**config.mk**
```make
export PLATFORM = asap7
export DESIGN_NAME = matrix_operand_loader_flat
export DESIGN_NICKNAME = d
export VERILOG_FILES = /design/src/rtl/matrix_pkg.sv /design/src/rtl/matrix_operand_loader_if.sv /design/src/rtl/matrix_operand_loader.sv /design/src/flat_wrapper.sv
export SDC_FILE = /design/constraint.sdc
export NUM_CORES = 1
export LEC_CHECK = 0
export ABC_CLOCK_PERIOD_IN_PS = 460
export BUFFER_PORTS_ARGS = -buffer_cell BUFx3_ASAP7_75t_R
export CAP_MARGIN = 20
export CORE_ASPECT_RATIO = 1.75
export CORE_MARGIN = 1.2
export CORE_UTILIZATION = 54
export CORNER = WC
export CTS_CLUSTER_SIZE = 20
export DETAILED_ROUTE_END_ITERATION = 6
export PLACE_DENSITY = 0.88
export SYNTH_ARGS = -nofsm -noshare
export SYNTH_HDL_FRONTEND = slang
export SYNTH_SLANG_ARGS = --single-unit
```
**constraint.sdc**
```tcl
# times in ps, capacitances in fF
create_clock -name clk -period 460 [get_ports clk]
set_input_delay 92 -clock clk [delete_from_list [all_inputs] [get_ports clk]]
set_output_delay 92 -clock clk [all_outputs]
set_load 1 [all_outputs]
```
**src/rtl/matrix_pkg.sv**
```systemverilog
`default_nettype none
// ============================================================================
// Module      : matrix_pkg
// Description : Shared widths, element index map and loader state encoding
//               for the 2x2 matrix operand loader / subtractor pair.
// Revision    : 1.0 - initial release
// ============================================================================
package matrix_pkg;

    localparam int ELEM_W   = 3;
    localparam int RES_W    = 4;
    localparam int NUM_ELEM = 8;

    // Position of each element within a frame (row-major, A then B)
    localparam logic [2:0] IDX_A11 = 3'd0;
    localparam logic [2:0] IDX_A12 = 3'd1;
    localparam logic [2:0] IDX_A21 = 3'd2;
    localparam logic [2:0] IDX_A22 = 3'd3;
    localparam logic [2:0] IDX_B11 = 3'd4;
    localparam logic [2:0] IDX_B12 = 3'd5;
    localparam logic [2:0] IDX_B21 = 3'd6;
    localparam logic [2:0] IDX_B22 = 3'd7;

    typedef enum logic [0:0] {
        LOAD = 1'b0,
        HOLD = 1'b1
    } state_e;

endpackage
`default_nettype wire

```
**src/rtl/matrix_operand_loader_if.sv**
```systemverilog
`default_nettype none
// ============================================================================
// Module      : matrix_operand_loader_if
// Description : Serial element input handshake plus parallel operand output
//               handshake and status for the matrix operand loader.
// Revision    : 1.0 - initial release
// ============================================================================
interface matrix_operand_loader_if #(
    parameter int ELEM_W = matrix_pkg::ELEM_W
);

    logic              in_valid;
    logic              in_ready;
    logic [ELEM_W-1:0] in_data;
    logic              in_last;

    logic [ELEM_W-1:0] a11;
    logic [ELEM_W-1:0] a12;
    logic [ELEM_W-1:0] a21;
    logic [ELEM_W-1:0] a22;
    logic [ELEM_W-1:0] b11;
    logic [ELEM_W-1:0] b12;
    logic [ELEM_W-1:0] b21;
    logic [ELEM_W-1:0] b22;

    logic              out_valid;
    logic              out_ready;
    logic              frame_err;
    logic [7:0]        frame_cnt;

    // Stream source / operand consumer side
    modport master (
        output in_valid, in_data, in_last, out_ready,
        input  in_ready, a11, a12, a21, a22, b11, b12, b21, b22,
        input  out_valid, frame_err, frame_cnt
    );

    // Loader side
    modport slave (
        input  in_valid, in_data, in_last, out_ready,
        output in_ready, a11, a12, a21, a22, b11, b12, b21, b22,
        output out_valid, frame_err, frame_cnt
    );

endinterface
`default_nettype wire

```
**src/rtl/matrix_operand_loader.sv**
```systemverilog
`default_nettype none
// ============================================================================
// Module      : matrix_operand_loader
// Description : Collects a serial stream of 8 elements (A row-major, then B
//               row-major) into a register bank and presents them in parallel
//               under an out_valid/out_ready handshake. Checks framing with
//               in_last and counts delivered frames.
// Revision    : 1.0 - initial release
// ============================================================================
module matrix_operand_loader #(
    parameter int ELEM_W = matrix_pkg::ELEM_W
) (
    input  wire logic              clk,
    input  wire logic              rst_n,
    matrix_operand_loader_if.slave bus
);

    import matrix_pkg::*;

    state_e            r_state;
    state_e            w_state_nxt;
    logic [2:0]        r_idx;
    logic [2:0]        w_idx_nxt;
    logic [ELEM_W-1:0] r_elem [NUM_ELEM];
    logic              r_frame_err;
    logic              w_err_nxt;
    logic [7:0]        r_frame_cnt;
    logic              w_cnt_inc;
    logic              w_wr_en;
    logic              w_in_ready;
    logic              w_accept;

    // Ready is forced low during reset so nothing is handshaken while the
    // loader is being cleared.
    assign w_in_ready = rst_n & (r_state == LOAD);
    assign w_accept   = bus.in_valid & w_in_ready;

    // Next-state, index and status decode for the LOAD/HOLD controller
    always_comb begin
        w_state_nxt = r_state;
        w_idx_nxt   = r_idx;
        w_err_nxt   = 1'b0;
        w_cnt_inc   = 1'b0;
        w_wr_en     = 1'b0;
        case (r_state)
            LOAD: begin
                if (w_accept) begin
                    w_wr_en = 1'b1;
                    if (r_idx == IDX_B22) begin
                        // Frame is complete regardless of in_last; a missing
                        // marker is only flagged.
                        w_state_nxt = HOLD;
                        w_idx_nxt   = IDX_A11;
                        w_err_nxt   = ~bus.in_last;
                    end else if (bus.in_last) begin
                        // Early marker: drop the partial frame and restart.
                        w_idx_nxt = IDX_A11;
                        w_err_nxt = 1'b1;
                    end else begin
                        w_idx_nxt = r_idx + 3'd1;
                    end
                end
            end
            HOLD: begin
                if (bus.out_ready) begin
                    w_state_nxt = LOAD;
                    w_cnt_inc   = 1'b1;
                end
            end
            default: begin
                w_state_nxt = LOAD;
            end
        endcase
    end

    // Controller state, element index, error pulse and frame counter
    always_ff @(posedge clk) begin
        if (!rst_n) begin
            r_state     <= LOAD;
            r_idx       <= IDX_A11;
            r_frame_err <= 1'b0;
            r_frame_cnt <= 8'd0;
        end else begin
            r_state     <= w_state_nxt;
            r_idx       <= w_idx_nxt;
            r_frame_err <= w_err_nxt;
            if (w_cnt_inc) begin
                r_frame_cnt <= r_frame_cnt + 8'd1;
            end
        end
    end

    // Element bank: the accepted element lands in the slot selected by idx
    always_ff @(posedge clk) begin
        if (!rst_n) begin
            for (int i = 0; i < NUM_ELEM; i++) begin
                r_elem[i] <= '0;
            end
        end else if (w_wr_en) begin
            r_elem[r_idx] <= bus.in_data;
        end
    end

    assign bus.in_ready  = w_in_ready;
    assign bus.out_valid = (r_state == HOLD);
    assign bus.frame_err = r_frame_err;
    assign bus.frame_cnt = r_frame_cnt;

    assign bus.a11 = r_elem[IDX_A11];
    assign bus.a12 = r_elem[IDX_A12];
    assign bus.a21 = r_elem[IDX_A21];
    assign bus.a22 = r_elem[IDX_A22];
    assign bus.b11 = r_elem[IDX_B11];
    assign bus.b12 = r_elem[IDX_B12];
    assign bus.b21 = r_elem[IDX_B21];
    assign bus.b22 = r_elem[IDX_B22];

endmodule
`default_nettype wire

```
**src/flat_wrapper.sv**
```systemverilog
// flat-port wrapper written by rule: the top's interface ports become plain ports
module matrix_operand_loader_flat import matrix_pkg::*;
#(
    parameter int ELEM_W = matrix_pkg::ELEM_W
)
  (clk, rst_n, bus_in_valid, bus_in_data, bus_in_last, bus_out_ready, bus_in_ready, bus_a11, bus_a12, bus_a21, bus_a22, bus_b11, bus_b12, bus_b21, bus_b22, bus_out_valid, bus_frame_err, bus_frame_cnt);
  matrix_operand_loader_if #(.ELEM_W(ELEM_W)) bus_i ();
  input  wire logic clk;
  input  wire logic rst_n;
  input wire logic [$bits(bus_i.in_valid)-1:0] bus_in_valid;
  input wire logic [$bits(bus_i.in_data)-1:0] bus_in_data;
  input wire logic [$bits(bus_i.in_last)-1:0] bus_in_last;
  input wire logic [$bits(bus_i.out_ready)-1:0] bus_out_ready;
  output wire logic [$bits(bus_i.in_ready)-1:0] bus_in_ready;
  output wire logic [$bits(bus_i.a11)-1:0] bus_a11;
  output wire logic [$bits(bus_i.a12)-1:0] bus_a12;
  output wire logic [$bits(bus_i.a21)-1:0] bus_a21;
  output wire logic [$bits(bus_i.a22)-1:0] bus_a22;
  output wire logic [$bits(bus_i.b11)-1:0] bus_b11;
  output wire logic [$bits(bus_i.b12)-1:0] bus_b12;
  output wire logic [$bits(bus_i.b21)-1:0] bus_b21;
  output wire logic [$bits(bus_i.b22)-1:0] bus_b22;
  output wire logic [$bits(bus_i.out_valid)-1:0] bus_out_valid;
  output wire logic [$bits(bus_i.frame_err)-1:0] bus_frame_err;
  output wire logic [$bits(bus_i.frame_cnt)-1:0] bus_frame_cnt;
  assign bus_i.in_valid = bus_in_valid;
  assign bus_i.in_data = bus_in_data;
  assign bus_i.in_last = bus_in_last;
  assign bus_i.out_ready = bus_out_ready;
  assign bus_in_ready = bus_i.in_ready;
  assign bus_a11 = bus_i.a11;
  assign bus_a12 = bus_i.a12;
  assign bus_a21 = bus_i.a21;
  assign bus_a22 = bus_i.a22;
  assign bus_b11 = bus_i.b11;
  assign bus_b12 = bus_i.b12;
  assign bus_b21 = bus_i.b21;
  assign bus_b22 = bus_i.b22;
  assign bus_out_valid = bus_i.out_valid;
  assign bus_frame_err = bus_i.frame_err;
  assign bus_frame_cnt = bus_i.frame_cnt;
  matrix_operand_loader #(.ELEM_W(ELEM_W)) u_core (.clk(clk), .rst_n(rst_n), .bus(bus_i));
endmodule
```
# Word level (Yosys, flattened, before mapping)
# Memories as Yosys holds them, arrays and structs flattened.
# Index checks and enable logic that the tools add are counted.
# totals
register_bits	13
mem_bits_rw	24
in_bits	8
output_inout_bits	35
wordCells	36
mem_count	1
# mem_list
memory	words	word_bits	rd	rd_ports_with_merged_regs	write_ports	line	rtl
u_core.r_elem	8	3	8	0	8	matrix_operand_loader.sv:24	logic [ELEM_W-1:0] r_elem [NUM_ELEM];
# classes
add_sub_neg	2
n_eq_ne	1
muxes	19
bitwise_logic	6
n_reduce_logical	3
# ops
operator	n
$mux W1	14
$mux W3	4
$add A8 B1 Y8 const B	1
$reduce_or A3 Y1	2
$not A1 Y1	4
$add A3 B1 Y3 const B	1
$eq A3 B3 Y1 const B	1
$and A1 B1 Y1	2
$pmux W1 S2	1
$reduce_and A2 Y1	1

# Depth between registers and ports, before layout
# Gate-level depths: netlist (run 1).
# depth
depth_word	10
mapped_depth	5
mapped_depth_nobuf	4

# Worst setup path before layout (run 1)
# No wires, ideal clock.
# synth_path
path_type	register -> register
start	register u_core.r_state, in the netlist u_core.bus.out_valid
end	register u_core.r_frame_cnt[6], in the netlist u_core.bus.frame_cnt[6]
setup_time_ps	28.1
t_arrival_ps	300.9
required_time_ps	431.9
setup_slack_ps	131.0
stages_incl_launch_ff	6
path_buffers	1
period_less_slack_ps	329.0
path_cell_list	DFFHQNx1 BUFx3 NOR2x1 AND5x1 AND5x1 AO21x2
# synth_between
elab_chain_cells	1
# synth_rtl
item	line	rtl
from (decl)	matrix_operand_loader.sv:20	state_e r_state;
from (signal assigned)	matrix_operand_loader.sv:84	r_state <= w_state_nxt;
$mux W1	matrix_operand_loader.sv:45	case (r_state)
to (signal assigned)	matrix_operand_loader.sv:88	r_frame_cnt <= r_frame_cnt + 8'd1;
to (decl)	matrix_operand_loader.sv:27	logic [7:0] r_frame_cnt;
# Every way passes these cells.
# A chain may end at the register's enable or synchronous reset.

# Worst setup path in the final report (run 1)
# layout_path
start	register u_core.r_state, in the netlist u_core.bus.out_valid
end	output bus_in_ready
# layout_between
elab_chain_cells	2
# layout_rtl
item	line	rtl
$not A1 Y1 (no source line)	-	
$and A1 B1 Y1	matrix_operand_loader.sv:35	assign w_in_ready = rst_n & (r_state == LOAD);
to (decl)	flat_wrapper.sv:14	output wire logic [$bits(bus_i.in_ready)-1:0] bus_in_ready;
# Every way passes these cells.

==> results by group, run 1 <==
Critical path
  • Reg2reg start: u_core.r_idx[0]
  • Critical path arrival: 306 ps
  • Critical path cell sequence: BUFx2 -> AND2x2 -> BUFx3
  • Critical path data required time: around 370 ps
  • Worst reg2reg endpoint: u_core.r_elem[6][0]
  • Worst Setup Start Kind: flip-flop
  • Reg2Reg Setup Slack: between 100 and 150 ps
  • Setup CP Type: reg -> out
  • Crit path max-delay family: flip-flops
  • CP Max Fanout: 9
  • Worst Reg-to-Reg Cells: 4
  • Critical path endpoint category: primary output
  • CP peak stage delay: roughly 100 ps
  • Slowest cell on crit path: DFFHQNx1
  • Buf+Inv Stages, Crit Path: 2

Route
  • Initial drt markers: 26
  • Per-cell routed wire length: roughly 1.5 um
  • Antenna Nets Post-Route: 0
  • Routed vias: ~1800
  • Wl on M2: between 100 and 150 um
  • M4 wire length: roughly 37 um
  • Number of remaining DRC errors: 0
  • DR vias/cell: between 6 and 7
  • TritonRoute pass-1 iters: 3
  • Final WL: 457 um
  • M3 WL post-DR: 251 um

Floorplan
  • Starting Density: between 50% and 60%
  • Chip width: 7.43 um
  • Die height: about 11 um
  • Core ar.: ~43 um^2
  • Ports: 43
  • Std cell rows: 32
  • Full die area: between 80 and 90 um^2

Worst hold path
  • Min-Delay Endpoint: u_core.r_idx[1]
  • Worst Hold Launch: bus_in_last
  • Hold path depth: 3
  • Hold Path Class: in -> reg

Cells and area
  • N_diodes: 0
  • Share of cells above drive strength 1: between 30 and 40%
  • Area Overhead vs Synth: 23.0%
  • Nets: about 250

Logic synthesis
  • Synthesis Warnings: 1
  • Mapped Cells: around 200
  • Sequential area share after synthesis: a little under half
  • Synthesized Nets: between 200 and 250
  • Synth Cell Area: approximately 24 um^2
  • Yosys reg bits: 37
  • Mapped Avg Cell Area: around 0.12 um^2
  • Synth unique cells: 23

STA
  • Transition time at the pin with the least slew margin: roughly 130 ps
  • Fin crit period: 398 ps
  • Hold WS: slightly below 50 ps
  • Final setup TNS: 0 ps
  • Worst setup margin: 62.3 ps
  • Final Cycle Share: about 86%
  • Clk_skew: approximately 6.4 ps
  • Slew headroom: 59.2%
  • Fmax: 2510 MHz
  • Final Hold Vio Count: 0
  • Setup violators final: 0
  • Unrepaired setup endpoints after global routing: no
  • Max-slew violations: 0

Clocking
  • CTS tree: built
  • Skew-Pair Late Insertion Delay: 76 ps
  • Clk slew on worst S/H paths: slightly below 50 ps
  • Hold Buf Count CTS: 0
  • Post-CTS Setup Bufs: 0
  • H-tree Lvls: 2
  • CTS Sinks: 37
  • TritonCTS Buffers: 5
  • CTS resizes: 0
  • Clock tree root driver cell: BUFx2
  • CTS max path bufs: 2

Place
  • Number of port buffers: 42
  • Place WS: 96.8 ps
  • Post-DP HPWL: 356 um
  • Placer Congestion: about 0.49

Global route
  • Largest net degree at the start of global routing: 32
  • Vias in the first global route: 1782
  • Tot GR Track Use: 6.90%
  • First-pass GRT wire length: roughly 760 um
  • GRT overflow: 0

Job
  • Number of max-cap violations: 0

Pwr
  • Static Leak: approximately 420 nW
  • Power per standard cell area: 4150 nW/um^2
  • VDD IR max: between 2000 and 2500 uV

Run status
  • Outcome: complete, no violations
Yosys cell counts, drive strengths merged:
| cell | number | area [um^2] |
|---|---|---|
| OR3 | 4 | 0.350 |
| OR2 | 1 | 0.0875 |
| OR5 | 5 | 0.583 |
| AO21 | 30 | 2.65 |
| OR4 | 5 | 0.510 |
| INV | 39 | 1.72 |
| AND2 | 10 | 0.875 |
| BUF | 10 | 0.773 |
| OAI21 | 2 | 0.233 |
| AO22 | 1 | 0.131 |
| NOR2 | 5 | 0.437 |
| XNOR2 | 2 | 0.321 |
| DFFHQN | 37 | 10.8 |
| OA21 | 4 | 0.408 |
| OA211 | 1 | 0.117 |
| AND5 | 5 | 0.583 |
| AND4 | 2 | 0.204 |
| AND3 | 33 | 2.89 |
| NAND2 | 2 | 0.233 |
tightest hold or removal path, stage by stage:
cell     delay [ps]
BUFx3            22
OAI21x1          14
AND3x1           25
cell usage in the layout (no fill, tap or decap):
cell type  instances
AO22x1             1
OR5x1              5
INVx1             38
OA211x2            1
OR2x2              1
OAI21x1            2
AND3x1            33
OA21x2             4
AND5x1             5
INVx2              1
NOR2x1             5
OR3x1              4
AND2x2            10
DFFHQNx1          37
BUFx3             42
XNOR2x2            2
NAND2x2            1
BUFx2             10
AO21x2             2
AND4x1             2
AO21x1            28
NAND2x1            1
OR4x1              5
metrics by stage:
stage | area, um^2 | std cells | power, mW | util (%)
2_1_floorplan | 23.9 | 198 | 0.0853 | -
3_3_place_gp | 28.8 | 296 | 0.0888 | 67.1
3_5_place_dp | 28.8 | 296 | 0.0889 | 67.1
4_1_cts | 29.4 | 304 | 0.122 | 68.5
5_1_grt | 29.4 | 304 | 0.125 | 68.5
6_report | 29.4 | 304 | 0.122 | 68.5
routing by layer:
metal / track usage [%] / up-vias / share of wire (%)
M4: 2.71 / 28 / 8.1
M1: - / 747 / -
M6: 0 / 0 / 0
M5: 2.99 / 0 / 4.8
M2: 12.2 / 966 / 32
M7: 0 / - / 0
M3: 15.5 / 106 / 55
power by group:
group / switching [mW] / total [mW] / internal (mW)
clock: 0.0227 / 0.0363 / 0.0136
combinational: 0.00505 / 0.00945 / 0.00408
sequential: 0.000571 / 0.0762 / 0.0755
registers in the layout, summed over array words and instances, names as in the netlist:
| register | flops |
|---|---|
| u_core.bus.out_valid | 1 |
| u_core.r_idx | 3 |
| u_core.bus.frame_cnt | 8 |
| u_core.bus.frame_err | 1 |
| u_core.r_elem | 24 |
logic make-up after synthesis:
group / after synthesis / share of synthesized area [%]
flops: 37 / 45.1
xor+xnor: 2 / 1.34
simple gates: 72 / 28.2
buf+inv: 49 / 10.4
compound gates: 38 / 14.8
final cells by class:
| cell class | count | area (um^2) |
|---|---|---|
| tap | 64 | 1.87 |
| fill | 264 | 13.5 |
| sequential | 37 | 10.8 |
| timing repair buffer | 44 | 3.82 |
| clock buffer | 8 | 0.583 |
| inverter | 39 | 1.72 |
| multi-input combinational | 112 | 10.6 |
worst max-delay path by stage:
stage / cells past startpoint / end / slack [ps] / start
4_1_cts: 3 / bus_in_ready / 61 / u_core.bus.out_valid
3_5_place_dp: 5 / u_core.r_elem[0][1] / 97 / rst_n
3_3_place_gp: 5 / u_core.r_elem[0][0] / 102 / rst_n
6_report: 3 / bus_in_ready / 62 / u_core.bus.out_valid
5_1_grt: 3 / bus_in_ready / 48 / u_core.bus.out_valid
2_1_floorplan: 5 / u_core.bus.frame_cnt[6] / 131 / u_core.bus.out_valid
Power figures use the tool's default switching activity.
==> run 2: changes to the inputs <==
CORE_ASPECT_RATIO = 0.5   (was 1.75)
==> run 2 against run 1 <==
Effect of this change: register-to-register slack improved by 2 ps; die area increased by 0.83%; power increased by 15%; clock power increased by 51%; critical path type unchanged; largest cell class unchanged; largest power group unchanged.
==> results by group, run 2 (same netlist as run 1, synthesis figures left out) <==
Clocking
  • CTS resizes: 0
  • Clock tree root driver cell: BUFx2
  • Skew-Pair Late Insertion Delay: about 79 ps
  • Clk slew on worst S/H paths: about 54 ps
  • H-tree Lvls: 2
  • CTS max path bufs: 2
  • TritonCTS Buffers: 5
  • Post-CTS Setup Bufs: 0
  • Hold Buf Count CTS: 0
  • CTS Sinks: 37
  • CTS tree: built

Pwr
  • Static Leak: between 400 and 500 nW
  • Power per standard cell area: roughly 4900 nW/um^2
  • VDD IR max: around 2100 uV
  • Power Total: roughly 0.14 mW

Global route
  • Tot GR Track Use: 6.94%
  • Vias in the first global route: 1768
  • First-pass GRT wire length: ~750 um
  • GRT overflow: 0
  • Largest net degree at the start of global routing: 29

Cells and area
  • Fill cells: about 230
  • Commonest cells after routing, fill and taps aside: BUFx3, INVx1, DFFHQNx1
  • N_diodes: 0
  • Most common cell after layout, fill and taps aside: BUFx3
  • Max reg flops: 24
  • Nets: 247
  • Top reg by flops: u_core.r_elem
  • Post-Layout Inst Area: 28.9 um^2
  • Share of cells above drive strength 1: between 30% and 40%
  • Area Overhead vs Synth: 20.8%

Floorplan
  • Starting Density: roughly three fifths
  • Ports: 43
  • Full die area: ~84 um^2
  • Chip width: approximately 12 um
  • Die height: slightly above 7 um
  • Std cell rows: 16
  • Core ar.: 40.4 um^2

Route
  • M3 WL post-DR: 203 um
  • Initial drt markers: 41
  • Wl on M2: 184 um
  • Routed vias: about 1900
  • Final WL: between 400 and 500 um
  • Antenna Nets Post-Route: 0
  • M4 wire length: 50 um
  • Number of remaining DRC errors: 0
  • Top routing layer in use: M5
  • TritonRoute pass-1 iters: 4
  • Per-cell routed wire length: ~1.7 um
  • DR vias/cell: a little under 7

Place
  • Placer Congestion: between 0.5 and 0.6
  • Post-DP HPWL: between 300 and 400 um
  • DP Area: about 28 um^2
  • Number of port buffers: between 40 and 50

STA
  • Slew headroom: about three fifths
  • Max-slew violations: 0
  • Final Cycle Share: a little under 90%
  • Setup violators final: 0
  • Final setup TNS: 0 ps
  • Fin crit period: approximately 400 ps
  • Transition time at the pin with the least slew margin: between 100 and 150 ps
  • Clk_skew: 6.86 ps
  • Fmax: around 2500 MHz
  • Unrepaired setup endpoints after global routing: no
  • Final Hold Vio Count: 0

Worst hold path
  • Hold Path Class: in -> reg

Run status
  • Outcome: complete, no violations

Critical path
  • Critical path endpoint category: primary output
  • Reg2Reg Setup Slack: 106 ps
  • CP Max Fanout: 9
  • Worst Setup Start Kind: flip-flop
  • Setup CP Type: reg -> out
  • Critical path arrival: roughly 310 ps
  • Critical path data required time: ~370 ps

Job
  • Number of max-cap violations: 0
[run 2: cell types whose count changed in the layout (fill, tap and decap cells not counted)]
cell and delta:
BUFx2 -3, BUFx4f +1, BUFx24 +1, INVx3 +1
[run 2: per-layer routing]
metal | up-vias | track usage, %
M6 | 0 | 0
M5 | 0 | 2.92
M2 | 933 | 15.4
M7 | - | 0
M1 | 747 | -
M3 | 137 | 12.5
M4 | 34 | 3.29
[run 2: cell type report]
| type | count | area (um^2) | share of cell area [%] |
|---|---|---|---|
| Tap cell | 32 | 0.933 | 3.23 |
| Clock inverter | 1 | 0.0729 | 0.253 |
| Timing Repair Buffer | 44 | 3.82 | 13.2 |
| Clock buffer | 7 | 0.919 | 3.18 |
| Inverter | 39 | 1.72 | 5.96 |
| Sequential cell | 37 | 10.8 | 37.4 |
| Multi-Input combinational cell | 112 | 10.6 | 36.8 |
[run 2: final timing paths]
kind,startpoint,to,cells past startpoint
max reg2reg,u_core.r_idx[0],u_core.r_elem[6][0],4
min,bus_in_last,u_core.r_idx[1],3
max,u_core.bus.out_valid,bus_in_ready,3
min reg2reg,u_core.bus.frame_cnt[3],u_core.bus.frame_cnt[3],2
[run 2: per-stage QoR]
step	utilization [%]	setup WS [ps]	std cells	hold WS [ps]
2_1_floorplan	-	131	198	100
3_3_place_gp	69.1	87.3	264	104
3_5_place_dp	69.1	81.8	264	104
4_1_cts	71.5	60.9	272	43.4
5_1_grt	71.5	46.2	272	39.7
6_report	71.5	60.6	272	45.2
[run 2: power breakdown]
| group | switching [mW] | internal (mW) |
|---|---|---|
| Clock | 0.0253 | 0.0295 |
| Sequential | 0.000588 | 0.0755 |
| Combinational | 0.00515 | 0.00408 |
| Total | 0.0311 | 0.109 |
[run 2: worst max-delay path, cell delays in order (launching register included)]
cell	delay, ps
DFFHQNx1	99
BUFx2	58
AND2x2	42
BUFx3	28
==> run 3: changes to the inputs <==
ABC_CLOCK_PERIOD_IN_PS = 390   (was 460)
clock period = 390 ps   (was 460 ps; I/O delays follow)
==> run 3 against run 2 <==
Effect of this change: first-iteration DRC count down 41%; combinational power is 19% higher; wire length fell by 2.4%; clock-buffer cell count unchanged; register-to-register slack worse by 55 ps; design area is 0.45% lower; core utilization down 0.33 points; non-clock buffer count increased by 4; die area did not move; global-route usage hardly changed; cell count grew 1.1%; largest power group unchanged.
==> results by group, run 3 (same netlist as run 1, synthesis figures left out) <==
Run status
  • Outcome: complete, no violations

Critical path
  • Critical path data required time: between 300 and 400 ps
  • Worst Setup Start Kind: flip-flop
  • CP Max Fanout: 9
  • Critical path arrival: between 200 and 300 ps
  • Reg2reg start: u_core.bus.out_valid
  • Worst reg2reg endpoint: u_core.bus.frame_cnt[7]
  • Critical path endpoint category: primary output
  • Setup CP Type: reg -> out
  • Worst Reg-to-Reg Cells: 5
  • Reg2Reg Setup Slack: approximately 50 ps

Clocking
  • H-tree Lvls: 2
  • Clock tree root driver cell: BUFx2
  • Clk slew on worst S/H paths: between 40 and 50 ps
  • CTS max path bufs: 2
  • Hold Buf Count CTS: 0
  • TritonCTS Buffers: 5
  • CTS Sinks: 37
  • Skew-Pair Late Insertion Delay: roughly 76 ps
  • CTS tree: built

Cells and area
  • Share of cells above drive strength 1: approximately a third
  • Most common cell after layout, fill and taps aside: BUFx3
  • Nets: 251
  • Post-Layout Inst Area: approximately 29 um^2
  • Commonest cells after routing, fill and taps aside: BUFx3, INVx1, DFFHQNx1
  • Top reg by flops: u_core.r_elem
  • Area Overhead vs Synth: 20.3%
  • N_diodes: 0
  • Max reg flops: 24

Global route
  • GRT overflow: 0
  • Largest net degree at the start of global routing: 21
  • Tot GR Track Use: approximately 6.9%
  • First-pass GRT wire length: approximately 750 um
  • Vias in the first global route: 1656

Pwr
  • Static Leak: about 430 nW
  • VDD IR max: between 1500 and 2000 uV
  • Power per standard cell area: 5000 nW/um^2

STA
  • Setup violators final: 0
  • Final Cycle Share: a little over nine tenths
  • Final Hold Vio Count: 0
  • Clk_skew: ~7.2 ps
  • Fmax: 2730 MHz
  • Fin crit period: between 300 and 400 ps
  • Slew headroom: between 60% and 70%
  • Transition time at the pin with the least slew margin: between 100 and 150 ps
  • Unrepaired setup endpoints after global routing: no
  • Max-slew violations: 0
  • Final setup TNS: 0 ps

Floorplan
  • Full die area: around 84 um^2
  • Core ar.: 40.4 um^2
  • Chip width: between 10 and 15 um
  • Ports: 43
  • Starting Density: 59.2%
  • Die height: approximately 7.1 um
  • Std cell rows: 16

Worst hold path
  • Hold Path Class: in -> reg
  • Worst Hold Launch: bus_in_last
  • Min-Delay Endpoint: u_core.r_idx[1]
  • Hold path depth: 3

Route
  • Antenna Nets Post-Route: 0
  • Per-cell routed wire length: roughly 1.6 um
  • Final WL: 453 um
  • TritonRoute pass-1 iters: 4
  • DR vias/cell: between 6 and 7
  • Number of remaining DRC errors: 0
  • Initial drt markers: 24
  • Routed vias: 1840

Place
  • Post-DP HPWL: 345 um
  • Placer Congestion: ~0.57
  • Number of port buffers: 42
  • DP Area: between 20 and 30 um^2

Job
  • Number of max-cap violations: 0
run 3: area by class of cell:
class                      count  area (um^2)
clock buffer                   7        0.554
fill                         220         11.6
inverter                      39         1.72
multi-input combinational    112         10.6
sequential                    37         10.8
tap                           32        0.933
timing repair buffer          48         4.13
run 3: how the worst max path moves through the flow:
stage | from | endpoint | slack, ps
after global routing | u_core.bus.out_valid | bus_in_ready | 10
after CTS | u_core.bus.out_valid | bus_in_ready | 7
final | u_core.bus.out_valid | bus_in_ready | 24
after global placement | u_core.bus.out_valid | u_core.r_elem[3][1] | 60
after detailed placement | rst_n | u_core.bus.out_valid | 59
after floorplan | u_core.bus.out_valid | u_core.bus.frame_cnt[6] | 61
run 3: per-layer routing:
layer | global-route usage [%] | up-vias | routed length (um)
M5 | 2.36 | 0 | 21
M3 | 11.1 | 126 | 190
M1 | - | 754 | -
M2 | 17.3 | 927 | 184
M4 | 3.48 | 33 | 57
M6 | 0 | 0 | 0
M7 | 0 | - | 0
run 3: where the power goes:
part	switching [mW]	internal [mW]
sequential	0.000584	0.0891
clock	0.0266	0.0158
combinational	0.00608	0.00502
total	0.0332	0.110
run 3: worst max-delay path, cell delays in order, from the launching register on:
cell and delay [ps]:
DFFHQNx1 97, BUFx3 50, AND2x2 38, BUFx3 27
run 3: timing repair:
item	4_1_cts	5_1_grt
setup buffers	0	1
setup endpoints to repair	0	2
hold endpoints to repair	0	0
gates resized for setup	0	1
run 3: stage by stage:
step	power [mW]	utilization (%)	worst slack (ps)	hold WS, ps	cells
2_1_floorplan	0.101	-	61.0	90.7	198
3_3_place_gp	0.105	69.6	60.2	105	267
3_5_place_dp	0.105	69.6	58.9	104	267
4_1_cts	0.144	71.0	7.04	35.4	274
5_1_grt	0.148	71.2	10.0	31.6	275
6_report	0.144	71.2	24.1	36.1	275
